$ cat src/rtl/wavelet_pkg.sv
// Shared definitions for the wavelet accelerator output drainer: register map,
// config bit positions and the drainer state encoding.
package wavelet_pkg;

  localparam logic [31:0] WAVELET_BASE_ADDRESS = 32'h1A100000;
  localparam logic [1:0]  CFG_REG_SEL          = 2'b00;
  localparam logic [1:0]  OUT_REG_SEL          = 2'b10;
  localparam int          CFG_AVAIL_BIT        = 7;

  // Index of the last byte fetched for each register (config needs byte 0 only)
  localparam logic [1:0]  CFG_LAST_BYTE        = 2'd0;
  localparam logic [1:0]  OUT_LAST_BYTE        = 2'd3;

  typedef enum logic [2:0] {
    IDLE,
    RD_CFG,
    GAP_CFG,
    RD_OUT,
    PUSH,
    GAP_OUT,
    DONE
  } drain_state_t;

  function automatic logic [15:0] sat_inc16(input logic [15:0] v);
    return (v == 16'hFFFF) ? v : v + 16'd1;
  endfunction

endpackage

$ cat src/rtl/wavelet_bus_reader.sv
// Byte-serial little-endian reader: fetches 1..4 bytes from consecutive byte
// addresses. Optional watchdog enabled by WAVELET_DRAIN_TIMEOUT_EN.
module wavelet_bus_reader
  import wavelet_pkg::*;
#(
  parameter int DATA_BUS_WIDTH = 8,
  parameter int ADDR_BUS_WIDTH = 32
`ifdef WAVELET_DRAIN_TIMEOUT_EN
  ,
  parameter int TIMEOUT_CYCLES = 255
`endif
) (
  input  logic                      clk,
  input  logic                      rst,
  input  logic                      go,
  input  logic [ADDR_BUS_WIDTH-1:0] base_addr,
  input  logic [1:0]                last_idx,
  output logic [ADDR_BUS_WIDTH-1:0] addr,
  output logic                      read_en,
  input  logic [DATA_BUS_WIDTH-1:0] data,
  input  logic                      data_ready,
  output logic [31:0]               word,
  output logic                      done
`ifdef WAVELET_DRAIN_TIMEOUT_EN
  ,
  output logic                      timeout
`endif
);

  logic [1:0]  byte_idx;
  logic [1:0]  last_q;
  logic [31:0] word_q;
  logic        byte_hit;

  assign byte_hit = read_en & data_ready;
  assign done     = byte_hit & (byte_idx == last_q);

  // Word includes the byte on the bus this cycle so the caller can take it on done
  always_comb begin
    word = word_q;
    word[8*byte_idx +: 8] = data[7:0];
  end

`ifdef WAVELET_DRAIN_TIMEOUT_EN
  localparam int WD_W = $clog2(TIMEOUT_CYCLES + 1);
  logic [WD_W-1:0] wd_cnt;

  assign timeout = read_en & ~data_ready & (wd_cnt == WD_W'(TIMEOUT_CYCLES - 1));

  always_ff @(posedge clk) begin
    if (!rst || go || byte_hit || !read_en) begin
      wd_cnt <= '0;
    end else begin
      wd_cnt <= wd_cnt + 1'b1;
    end
  end
`endif

  always_ff @(posedge clk) begin
    if (!rst) begin
      read_en  <= 1'b0;
      addr     <= '0;
      byte_idx <= 2'd0;
      last_q   <= 2'd0;
      word_q   <= 32'd0;
    end else if (go) begin
      read_en  <= 1'b1;
      addr     <= base_addr;
      byte_idx <= 2'd0;
      last_q   <= last_idx;
      word_q   <= 32'd0;
    end else if (byte_hit) begin
      word_q <= word;
      if (done) begin
        read_en  <= 1'b0;
        addr     <= '0;
        byte_idx <= 2'd0;
      end else begin
        byte_idx  <= byte_idx + 2'd1;
        addr[1:0] <= byte_idx + 2'd1;
      end
`ifdef WAVELET_DRAIN_TIMEOUT_EN
    end else if (timeout) begin
      read_en  <= 1'b0;
      addr     <= '0;
      byte_idx <= 2'd0;
`endif
    end
  end

endmodule

$ cat src/rtl/wavelet_output_drainer.sv
// Polls the accelerator config register and drains 32-bit output words onto a
// valid/ready stream. WAVELET_DRAIN_TIMEOUT_EN adds a data_ready watchdog.
module wavelet_output_drainer
  import wavelet_pkg::*;
#(
  parameter int                      DATA_BUS_WIDTH    = 8,
  parameter int                      ADDR_BUS_WIDTH    = 32,
  parameter logic [ADDR_BUS_WIDTH-1:0] BASE_ADDRESS    = WAVELET_BASE_ADDRESS,
  parameter logic [1:0]              CONFIG_REG_OFFSET = CFG_REG_SEL,
  parameter logic [1:0]              OUTPUT_REG_OFFSET = OUT_REG_SEL,
  parameter int                      POLL_GAP          = 4,
  parameter int                      TIMEOUT_CYCLES    = 255
) (
  input  logic                      clk,
  input  logic                      rst,
  input  logic                      start,
  output logic [ADDR_BUS_WIDTH-1:0] bus_addr_out,
  output logic                      bus_read_en_out,
  input  logic [DATA_BUS_WIDTH-1:0] bus_data_in,
  input  logic                      bus_data_ready_in,
  output logic [31:0]               out_data,
  output logic                      out_valid,
  input  logic                      out_ready,
  output logic                      busy,
  output logic                      done,
  output logic [15:0]               out_count
`ifdef WAVELET_DRAIN_TIMEOUT_EN
  ,
  output logic                      timeout_err
`endif
);

  localparam logic [15:0] GAP_LOAD = 16'(POLL_GAP - 1);

  drain_state_t              state;
  logic [15:0]               gap_cnt;
  logic                      cfg_avail;
  logic                      rd_go;
  logic [1:0]                rd_sel;
  logic [1:0]                rd_last;
  logic [ADDR_BUS_WIDTH-1:0] rd_base;
  logic [31:0]               rd_word;
  logic                      rd_done;
  logic                      rd_timeout;

  assign rd_base = {BASE_ADDRESS[ADDR_BUS_WIDTH-1:4], rd_sel, 2'b00};

  // Reads are launched on the transition edge so read_en is high in the first read cycle
  always_comb begin
    rd_go   = 1'b0;
    rd_sel  = CONFIG_REG_OFFSET;
    rd_last = CFG_LAST_BYTE;
    case (state)
      IDLE:    rd_go = start;
      GAP_OUT: rd_go = (gap_cnt == 16'd0);
      GAP_CFG: begin
        if (gap_cnt == 16'd0 && cfg_avail) begin
          rd_go   = 1'b1;
          rd_sel  = OUTPUT_REG_OFFSET;
          rd_last = OUT_LAST_BYTE;
        end
      end
      default: ;
    endcase
  end

  wavelet_bus_reader #(
    .DATA_BUS_WIDTH (DATA_BUS_WIDTH),
    .ADDR_BUS_WIDTH (ADDR_BUS_WIDTH)
`ifdef WAVELET_DRAIN_TIMEOUT_EN
    ,
    .TIMEOUT_CYCLES (TIMEOUT_CYCLES)
`endif
  ) u_reader (
    .clk        (clk),
    .rst        (rst),
    .go         (rd_go),
    .base_addr  (rd_base),
    .last_idx   (rd_last),
    .addr       (bus_addr_out),
    .read_en    (bus_read_en_out),
    .data       (bus_data_in),
    .data_ready (bus_data_ready_in),
    .word       (rd_word),
    .done       (rd_done)
`ifdef WAVELET_DRAIN_TIMEOUT_EN
    ,
    .timeout    (rd_timeout)
`endif
  );

`ifdef WAVELET_DRAIN_TIMEOUT_EN
  always_ff @(posedge clk) begin
    if (!rst) begin
      timeout_err <= 1'b0;
    end else if (state == IDLE && start) begin
      timeout_err <= 1'b0;
    end else if (rd_timeout) begin
      timeout_err <= 1'b1;
    end
  end
`else
  assign rd_timeout = 1'b0;
`endif

  always_ff @(posedge clk) begin
    if (!rst) begin
      state     <= IDLE;
      gap_cnt   <= 16'd0;
      cfg_avail <= 1'b0;
      out_data  <= 32'd0;
      out_valid <= 1'b0;
      busy      <= 1'b0;
      done      <= 1'b0;
      out_count <= 16'd0;
    end else begin
      done <= 1'b0;
      case (state)
        IDLE: begin
          if (start) begin
            state     <= RD_CFG;
            busy      <= 1'b1;
            out_count <= 16'd0;
          end
        end
        RD_CFG: begin
          if (rd_timeout) begin
            state <= DONE;
            done  <= 1'b1;
          end else if (rd_done) begin
            cfg_avail <= rd_word[CFG_AVAIL_BIT];
            gap_cnt   <= GAP_LOAD;
            state     <= GAP_CFG;
          end
        end
        GAP_CFG: begin
          if (gap_cnt == 16'd0) begin
            if (cfg_avail) begin
              state <= RD_OUT;
            end else begin
              state <= DONE;
              done  <= 1'b1;
            end
          end else begin
            gap_cnt <= gap_cnt - 16'd1;
          end
        end
        RD_OUT: begin
          if (rd_timeout) begin
            state <= DONE;
            done  <= 1'b1;
          end else if (rd_done) begin
            out_data  <= rd_word;
            out_valid <= 1'b1;
            state     <= PUSH;
          end
        end
        PUSH: begin
          if (out_ready) begin
            out_valid <= 1'b0;
            out_count <= sat_inc16(out_count);
            gap_cnt   <= GAP_LOAD;
            state     <= GAP_OUT;
          end
        end
        GAP_OUT: begin
          if (gap_cnt == 16'd0) begin
            state <= RD_CFG;
          end else begin
            gap_cnt <= gap_cnt - 16'd1;
          end
        end
        DONE: begin
          state <= IDLE;
          busy  <= 1'b0;
        end
        default: state <= IDLE;
      endcase
    end
  end

endmodule

$ cat config.mk
export PLATFORM = asap7
export DESIGN_NAME = wavelet_output_drainer
export DESIGN_NICKNAME = d
export VERILOG_FILES = /design/src/rtl/wavelet_pkg.sv /design/src/rtl/wavelet_bus_reader.sv /design/src/rtl/wavelet_output_drainer.sv
export SDC_FILE = /design/constraint.sdc
export NUM_CORES = 1
export LEC_CHECK = 0
export BUFFER_PORTS_ARGS = -buffer_cell BUFx2_ASAP7_75t_R
export CAP_MARGIN = 10
export CORE_AREA = 1 1 14.9 15.1
export CORNER = TC
export DETAILED_ROUTE_END_ITERATION = 6
export DIE_AREA = 0 0 15.9 16.1
export PLACE_DENSITY = 0.77
export SLEW_MARGIN = 20
export SYNTH_ARGS = -nofsm -noshare
export SYNTH_HDL_FRONTEND = slang
export SYNTH_HIERARCHICAL = 1
export SYNTH_MINIMUM_KEEP_SIZE = 0
export SYNTH_SLANG_ARGS = --single-unit
$ cat constraint.sdc
# times in ps, capacitances in fF
create_clock -name clk -period 390 [get_ports clk]
set_input_delay 39 -clock clk [delete_from_list [all_inputs] [get_ports clk]]
set_output_delay 39 -clock clk [all_outputs]
set_load 1 [all_outputs]
==> results of run 1 <==
[per-stage QoR]
| stage | instances | power [mW] | worst slack [ps] | utilization, % |
|---|---|---|---|---|
| finish | 1028 | 1.18 | 16.0 | 61.1 |
| global route | 1028 | 1.21 | 3.92 | 61.1 |
| CTS | 1025 | 1.18 | 11.0 | 60.9 |
| detailed placement | 985 | 0.706 | 18.8 | 56.8 |
| global placement | 985 | 0.705 | 23.0 | 56.8 |
| floorplan | 822 | 0.669 | 5.11 | - |
[kinds of logic after synthesis]
kind of cell | after synthesis
AOI/OAI and AO/OA | 217
xor gates and xnor gates | 5
buffers and inverters | 172
DFF | 140
other | 2
and+or+nand+nor | 257
[sequential cells by signal, indices dropped and copies added, names as in the netlist, 2 cells and up]
signal             count
u_reader/word_q       32
u_reader/byte_idx      2
u_reader/last_q        2
state                  3
gap_cnt               16
out_count             16
u_reader/addr         32
out_data              32
[final cells by class]
| cell class | count | area, um2 |
|---|---|---|
| clock inverters | 11 | 2.52 |
| well taps | 102 | 2.97 |
| fillers | 977 | 74.1 |
| flip-flops and latches | 140 | 40.8 |
| inverters | 112 | 4.90 |
| clock buffers | 21 | 4.75 |
| multi-input cells | 479 | 48.7 |
| tie cells | 31 | 1.36 |
| repair buffers | 132 | 10.2 |
[worst max-delay path by stage]
stage                     startpoint                   to  slack, ps  cells past startpoint
after floorplan           gap_cnt[4]  u_reader/word_q[23]          5                      9
after global placement    gap_cnt[5]     u_reader/addr[0]         23                     10
after detailed placement  gap_cnt[5]     u_reader/addr[0]         19                     10
after CTS                 gap_cnt[5]     u_reader/addr[0]         11                     10
after global routing      gap_cnt[7]     u_reader/addr[0]          4                     10
final                     gap_cnt[7]     u_reader/addr[0]         16                     10
[cells in the final DEF (no fill, tap or decap), types with 32 or more instances in the layout]
| master | synthesis | final |
|---|---|---|
| BUFx2 | 42 | 106 |
| DFFHQNx1 | 140 | 140 |
| OR2x2 | 39 | 39 |
| NAND2x1 | 51 | 51 |
| NOR2x1 | 32 | 32 |
| OA211x2 | 81 | 81 |
| AO32x1 | 39 | 39 |
| INVx1 | 112 | 112 |
| AO21x1 | 47 | 47 |
| AND3x1 | 50 | 50 |
[per-layer routing]
layer	global-route usage, %	vias to the layer above	wire length [um]
M7	0	-	0
M6	0	0	0
M5	2.50	0	59
M4	3.18	80	188
M3	17.8	440	943
M2	21.5	4005	734
M1	-	2974	-
[where the power goes]
part / switching [mW] / leakage (nW) / internal [mW]
Sequential: 0.0119 / 30.8 / 0.462
Clock: 0.204 / 8.91 / 0.279
Combinational: 0.127 / 77.6 / 0.0930
Total: 0.342 / 117 / 0.834
[critical path, cell delays in order (launching register included)]
cell and delay (ps):
DFFHQNx1 59, AND5x1 51, AND4x2 40, AND3x1 25, AO21x1 16, AO32x1 30, INVx1 20, BUFx6f 32
OA211x2 47, AO21x1 22, OA21x2 23
[what timing repair did]
| action | in CTS | in global routing |
|---|---|---|
| hold buffers | 8 | 2 |
| endpoints found under the setup margin | 0 | 1 |
| endpoints found under the hold margin | 29 | 2 |
| setup buffers | 0 | 1 |
==> summary.txt, run 1 <==
Hold Path Depth -> 4
Die Span Y -> 16.1 um
Port-buffer cells -> 96
R2R Path End -> u_reader/addr[0]
Simple logic cell fraction of the synthesized area -> 23.8%
Max-cap viol count -> 0
Final min period -> 374 ps
Drt wl/cell -> 1.87 um
I/O pin total -> 97
RSZ-0062 raised after global routing -> false
Post_cts resized -> 0
Share of layout cells above drive strength 1 -> 37.1%
Syn Inst Count -> 793
Area Growth Syn to Fin -> 16.7%
Worst Hold End -> out_count[15]
Vias in the first global route -> 6720
Crit Path Class -> reg2reg
Core Area -> 190 um2
Post-Syn Area -> 99.6 um2
Top-count cell post-synth -> DFFHQNx1
Largest net degree at the start of global routing -> 73
Hold Path Origin -> start
H-tree depth -> 4
Synth Warn # -> 33
WL final -> 1930 um
Slew @ Worst Pin -> 146 ps
Post-synth top cells -> 140 x DFFHQNx1, 112 x INVx1, 81 x OA211x2
Power Dens Cells -> 10100 mW/mm2
GR Util All Layers -> 9.20%
FF-to-FF Start -> gap_cnt[7]
Synth Register Bits -> 140
First-pass DRT Iterations -> 4
WP data arrival -> 451 ps
Post-synthesis xor/xnor area fraction -> 0.805%
Main combinational cell family by area after synthesis -> compound AO/OA/AOI/OAI gates
CP required -> 467 ps
R2R depth -> 10
Slew Viols, Final -> 0
Area leader, netlist -> DFFHQNx1
First-pass GRT wire length -> 3130 um
Final period utilization -> 95.9%
# rows -> 51
Worst hold path type -> in2reg
Ys flop type -> DFFHQNx1
Initial Utilization -> 52.3%
Maximum vdd drop -> 3.94 mV
Main area contributors after synthesis -> DFFHQNx1 41%, OA211x2 9.5%, INVx1 4.9%, AO32x1 4.6%, NAND2x1 4.5%
Nets -> 926
Remaining antenna violation count -> 0
Final Hold Viols -> 0
Worst skew pair latency -> 84 ps
Max Buffers Root-to-Sink -> 2
Post-DP Area -> 108 um2
Compound-gate portion of the synthesized area -> 24.3%
Status -> finished clean
Crit end category -> flip-flop
Clock skew -> 6.01 ps
Hold WS -> 5.22 ps
Vias per cell -> 7.29
Static Leakage -> 117 nW
First DRT Iteration DRCs -> 255
Drt drc -> 0
Total CTS buffers -> 17
Die area -> 256 um2
CTS Sinks -> 140
Worst R2R Setup Slack -> 16 ps
Worst slew margin -> 54.2%
Startpoint Class -> flip-flop
Hpwl dp -> 1280 um
Clk root buf -> BUFx4
GP Congestion -> 0.563
ANT cells -> 0
Adder-cell share of the synthesized area -> 0%
Final Instance Area -> 116 um2
CTS tree -> done
Ys async rst share -> 0%
Grt ovf -> 0
Via count -> 7499
Crit-path max FO -> 33
Yosys cell types -> 39
Chip width -> 15.9 um
Synth Area per Inst -> 0.126 um2
Yosys top cell area share -> 41.0%
Clk slew on worst S/H paths -> 17 ps
Seq/Total Area, Yosys -> 41.0%
F_max -> 2670 MHz
Setup tns final -> 0 ps
Finish-stage setup viols -> 0
(Power assumes the default switching activity.)
==> run 2, diff against run 1 <==
--- a/config.mk
+++ b/config.mk
@@ -7,11 +7,11 @@
 export LEC_CHECK = 0
 export BUFFER_PORTS_ARGS = -buffer_cell BUFx2_ASAP7_75t_R
 export CAP_MARGIN = 10
-export CORE_AREA = 1 1 14.9 15.1
+export CORE_AREA = 1 1 15.3 15.5
 export CORNER = TC
 export DETAILED_ROUTE_END_ITERATION = 6
-export DIE_AREA = 0 0 15.9 16.1
-export PLACE_DENSITY = 0.77
+export DIE_AREA = 0 0 16.3 16.5
+export PLACE_DENSITY = 0.73
 export SLEW_MARGIN = 20
 export SYNTH_ARGS = -nofsm -noshare
 export SYNTH_HDL_FRONTEND = slang
==> run 2 against run 1 <==
Net effect: clock-buffer cell count stayed put; highest routed layer unchanged; combinational power hardly changed; register-to-register slack improved by 6 ps; critical path type unchanged; setup slack improved by 6.3 ps; critical endpoint is now u_reader/addr[1]; wire length decreased by 1.3%.
==> summary.txt, run 2 (same netlist as run 1, synthesis figures left out) <==
Clock skew -> 5.05 ps (was 6.01 ps)
Drt drc -> 0 (unchanged)
Total CTS buffers -> 17 (unchanged)
CTS tree -> done (unchanged)
Post-DP Area -> 108 um2 (about the same)
Worst slew margin -> 47.2% (was 54.2%)
CTS Sinks -> 140 (unchanged)
Area Growth Syn to Fin -> 15.0% (was 16.7%)
Die area -> 269 um2 (was 256 um2)
Fin cells -> 1028 (unchanged)
Max Buffers Root-to-Sink -> 2 (unchanged)
Placed insts -> 987 (was 985)
First-pass DRT Iterations -> 4 (unchanged)
Crit-path max FO -> 11 (was 33)
Static Leakage -> 115 nW (was 117 nW)
Port-buffer cells -> 96 (unchanged)
Final Instance Area -> 115 um2 (was 116 um2)
Setup WS pre-CTS -> 27.7 ps (was 18.8 ps)
Via count -> 7309 (was 7499)
Die Span Y -> 16.5 um (was 16.1 um)
ANT cells -> 0 (unchanged)
GR Util All Layers -> 8.59% (was 9.20%)
Power Dens Cells -> 9760 mW/mm2 (was 10100 mW/mm2)
Worst skew pair latency -> 83 ps (was 84 ps)
Post-CTS Repair Setup Buffers -> 0 (unchanged)
Post_cts resized -> 0 (unchanged)
WL M3 -> 916 um (was 943 um)
Largest regs -> out_data: 32 flops, u_reader/addr: 32 flops, u_reader/word_q: 32 flops (unchanged)
Slew @ Worst Pin -> 169 ps (was 146 ps)
R2R Path End -> u_reader/addr[1] (was u_reader/addr[0])
FF-to-FF Start -> gap_cnt[5] (was gap_cnt[7])
RSZ-0062 raised after global routing -> false (unchanged)
Drt wl/cell -> 1.85 um (was 1.87 um)
Setup tns final -> 0 ps (unchanged)
Core Area -> 204 um2 (was 190 um2)
Worst hold path type -> in2reg (unchanged)
M2 Routed Length -> 767 um (was 734 um)
Largest net degree at the start of global routing -> 78 (was 73)
Crit end category -> flip-flop (unchanged)
Finish-stage setup viols -> 0 (unchanged)
Nets -> 922 (was 926)
WL final -> 1900 um (was 1930 um)
Worst R2R Setup Slack -> 22 ps (was 16 ps)
Final Hold Viols -> 0 (unchanged)
Final period utilization -> 94.3% (was 95.9%)
Hold WS -> 2.74 ps (was 5.22 ps)
H-tree depth -> 4 (unchanged)
Max layer used -> M5 (unchanged)
GP Congestion -> 0.560 (was 0.563)
I/O pin total -> 97 (unchanged)
Hpwl dp -> 1280 um (about the same)
Chip width -> 16.3 um (was 15.9 um)
Pwr Total -> 1.12 mW (was 1.18 mW)
Hold Path Origin -> rst (was start)
M4 wire len -> 145 um (was 188 um)
Final min period -> 368 ps (was 374 ps)
Share of layout cells above drive strength 1 -> 36.9% (was 37.1%)
Remaining antenna violation count -> 0 (unchanged)
Max-cap viol count -> 0 (unchanged)
Startpoint Class -> flip-flop (unchanged)
R2R depth -> 10 (unchanged)
WP data arrival -> 443 ps (was 451 ps)
F_max -> 2720 MHz (was 2670 MHz)
Worst Hold End -> out_valid (was out_count[15])
Clk root buf -> BUFx4 (unchanged)
# rows -> 53 (was 51)
Grt ovf -> 0 (unchanged)
Vias in the first global route -> 6568 (was 6720)
Final worst setup slack -> 22.2 ps (was 16.0 ps)
Initial Utilization -> 48.8% (was 52.3%)
Final Util -> 56.2% (was 61.1%)
Clk slew on worst S/H paths -> 16 ps (was 17 ps)
Vias per cell -> 7.11 (was 7.29)
Hold Path Depth -> 2 (was 4)
Most frequent cells in the layout -> 140 x DFFHQNx1, 112 x INVx1, 106 x BUFx2 (unchanged)
First-pass GRT wire length -> 3040 um (was 3130 um)
Crit Path Class -> reg2reg (unchanged)
Fill cells -> 1075 (was 977)
Slew Viols, Final -> 0 (unchanged)
Most common cell after layout, fill and taps aside -> DFFHQNx1 (unchanged)
CP required -> 466 ps (was 467 ps)
Maximum vdd drop -> 3.24 mV (was 3.94 mV)
Status -> finished clean (unchanged)
First DRT Iteration DRCs -> 201 (was 255)
## run 2: power breakdown
group	leakage (nW)	switching [mW]	internal, mW
Clock	7.55	0.193	0.233
Sequential	30.8	0.0119	0.463
Combinational	77.0	0.125	0.0921
## run 2: what timing repair did
item | CTS | global route
setup endpoints to repair | 0 | 0
hold buffers | 9 | 0
endpoints found under the hold margin | 28 | 0
## run 2: final cells by class
class                   instances  area [um2]  share of cell area, %
tie cells                      31        1.36                   1.18
flip-flops and latches        140        40.8                   35.6
inverters                     112        4.90                   4.28
well taps                     106        3.09                   2.70
clock buffers                  21        4.07                   3.55
multi-input cells             479        48.7                   42.5
clock inverters                11        1.84                   1.60
repair buffers                128        9.80                   8.55
## run 2: metal layers
metal / GRT usage, % / up-vias
M1: - / 2966
M5: 2.82 / 0
M7: 0 / -
M6: 0 / 0
M2: 19.6 / 3902
M4: 2.51 / 83
M3: 17.1 / 358
## run 2: critical path, cell delays in order, from the launching register on
cell and delay (ps):
DFFHQNx1 61, AND5x1 52, AND4x2 40, AND3x1 25
AO21x1 16, AO32x1 30, INVx1 16, BUFx3 28
OA211x2 41, AO21x1 22, AO32x1 29
## run 2: how the worst max path moves through the flow
stage               startpoint                   to  slack, ps  depth (start not counted)
finish              gap_cnt[5]     u_reader/addr[1]         22                         10
detailed placement  gap_cnt[5]     u_reader/addr[1]         28                         10
global route        gap_cnt[5]     u_reader/addr[1]         11                         10
CTS                 gap_cnt[5]     u_reader/addr[1]         24                         10
floorplan           gap_cnt[4]  u_reader/word_q[23]          5                          9
global placement    gap_cnt[5]     u_reader/addr[1]         31                         10
==> run 3, diff against run 2 <==
--- a/config.mk
+++ b/config.mk
@@ -12,6 +12,7 @@
 export DETAILED_ROUTE_END_ITERATION = 6
 export DIE_AREA = 0 0 16.3 16.5
 export PLACE_DENSITY = 0.73
+export SETUP_SLACK_MARGIN = 30.0
 export SLEW_MARGIN = 20
 export SYNTH_ARGS = -nofsm -noshare
 export SYNTH_HDL_FRONTEND = slang
==> run 3 against run 2 <==
Net effect: largest cell class unchanged; largest power group is now clock; sequential share of layout area decreased by 0.58 points; combinational power increased by 2%; register-to-register slack better by 13 ps; non-clock buffer count fell by 3; sequential power about the same; cell area is 1.6% higher; die area did not move; wire length grew 1.2%; core utilization rose by 0.92 points; critical path depth fell by 2; maximum frequency up 3.7%.
==> summary.txt, run 3 (same netlist as run 1, synthesis figures left out) <==
Status -> finished clean (unchanged)
Setup WS pre-CTS -> 23.4 ps (was 27.7 ps)
Hold WS -> 5.07 ps (was 2.74 ps)
Nets -> 920 (was 922)
Final min period -> 355 ps (was 368 ps)
Final Instance Area -> 116 um2 (was 115 um2)
Crit-path max FO -> 33 (was 11)
Final worst setup slack -> 35.4 ps (was 22.2 ps)
Final period utilization -> 90.9% (was 94.3%)
Largest regs -> out_data: 32 flops, u_reader/addr: 32 flops, u_reader/word_q: 32 flops (unchanged)
Startpoint Class -> flip-flop (unchanged)
First-pass GRT wire length -> 3070 um (was 3040 um)
Maximum vdd drop -> 4.43 mV (was 3.24 mV)
GP Congestion -> 0.565 (was 0.560)
Vias per cell -> 7.12 (was 7.11)
Via count -> 7300 (was 7309)
Port-buffer cells -> 96 (unchanged)
RSZ-0062 raised after global routing -> true (was false)
Crit end category -> flip-flop (unchanged)
Initial Utilization -> 48.8% (unchanged)
Core Area -> 204 um2 (unchanged)
Power Dens Cells -> 10500 mW/mm2 (was 9760 mW/mm2)
Clk slew on worst S/H paths -> 16 ps (about the same)
Total CTS buffers -> 17 (unchanged)
Grt ovf -> 0 (unchanged)
Slew @ Worst Pin -> 141 ps (was 169 ps)
CTS tree -> done (unchanged)
Vias in the first global route -> 6472 (was 6568)
WP data arrival -> 433 ps (was 443 ps)
Post-DP Area -> 108 um2 (about the same)
Finish-stage setup viols -> 0 (unchanged)
Die Span Y -> 16.5 um (unchanged)
WL final -> 1920 um (was 1900 um)
Area Growth Syn to Fin -> 16.9% (was 15.0%)
First DRT Iteration DRCs -> 209 (was 201)
WL M3 -> 904 um (was 916 um)
Slew Viols, Final -> 0 (unchanged)
Final Util -> 57.1% (was 56.2%)
Chip width -> 16.3 um (unchanged)
Worst skew pair latency -> 87 ps (was 83 ps)
H-tree depth -> 4 (unchanged)
Static Leakage -> 118 nW (was 115 nW)
ANT cells -> 0 (unchanged)
Max Buffers Root-to-Sink -> 2 (unchanged)
Clock skew -> 8.78 ps (was 5.05 ps)
Fin cells -> 1026 (was 1028)
Hpwl dp -> 1260 um (was 1280 um)
Final Hold Viols -> 0 (unchanged)
Share of layout cells above drive strength 1 -> 37.5% (was 36.9%)
# rows -> 53 (unchanged)
I/O pin total -> 97 (unchanged)
Most frequent cells in the layout -> 140 x DFFHQNx1, 108 x INVx1, 104 x BUFx2 (was 140 x DFFHQNx1, 112 x INVx1, 106 x BUFx2)
Clk root buf -> BUFx4 (unchanged)
M4 wire len -> 169 um (was 145 um)
M2 Routed Length -> 775 um (was 767 um)
Fill cells -> 1068 (was 1075)
Crit Path Class -> reg2reg (unchanged)
Pwr Total -> 1.22 mW (was 1.12 mW)
Worst hold path type -> in2reg (unchanged)
Drt drc -> 0 (unchanged)
GR Util All Layers -> 8.69% (was 8.59%)
Die area -> 269 um2 (unchanged)
Worst R2R Setup Slack -> 35 ps (was 22 ps)
Max-cap viol count -> 0 (unchanged)
CTS Sinks -> 140 (unchanged)
Max layer used -> M5 (unchanged)
CP required -> 468 ps (was 466 ps)
Largest net degree at the start of global routing -> 44 (was 78)
Drt wl/cell -> 1.88 um (was 1.85 um)
F_max -> 2820 MHz (was 2720 MHz)
Remaining antenna violation count -> 0 (unchanged)
Placed insts -> 982 (was 987)
Setup tns final -> 0 ps (unchanged)
Most common cell after layout, fill and taps aside -> DFFHQNx1 (unchanged)
First-pass DRT Iterations -> 4 (unchanged)
Worst slew margin -> 56.0% (was 47.2%)
[run 3: worst paths after layout]
path,endpoint,cells after the start,from
max,u_reader/addr[29],8,gap_cnt[12]
min,out_count[15],4,start
max reg2reg,u_reader/addr[29],8,gap_cnt[12]
min reg2reg,done,1,cfg_avail
[run 3: layout make-up]
type | instances | area, um2 | area share [%]
Tie cell | 31 | 1.36 | 1.16
Inverter | 112 | 4.97 | 4.27
Clock buffer | 23 | 5.67 | 4.87
Sequential cell | 140 | 40.8 | 35.1
Tap cell | 106 | 3.09 | 2.65
Multi-Input combinational cell | 480 | 49.1 | 42.2
Clock inverter | 9 | 1.92 | 1.65
Timing Repair Buffer | 125 | 9.48 | 8.14
[run 3: report_power, final]
part	internal, mW	switching (mW)
logic	0.0933	0.127
registers	0.462	0.0117
clock network	0.328	0.201
total	0.884	0.340
[run 3: timing repair]
| action | CTS | global route |
|---|---|---|
| resized for setup | 2 | 4 |
| endpoints found under the setup margin | 31 | 35 |
| setup buffers | 1 | 1 |
| pin swaps | 0 | 1 |
| hold endpoints to repair | 33 | 0 |
| hold buffers | 9 | 0 |
| gates cloned | 0 | 1 |
[run 3: per-layer routing]
layer,track usage (%),vias to the layer above
M3,16.1,400
M1,-,2963
M6,0,0
M2,20.7,3863
M4,2.90,74
M7,0,-
M5,2.95,0
[run 3: critical path: stages, from the launching register on]
cell and delay (ps):
DFFHQNx1 69, AND4x1 42, AND4x2 46, AND3x1 27, AO21x1 16, AO32x2 33
BUFx3 45, NOR2x1 24, AO32x1 34
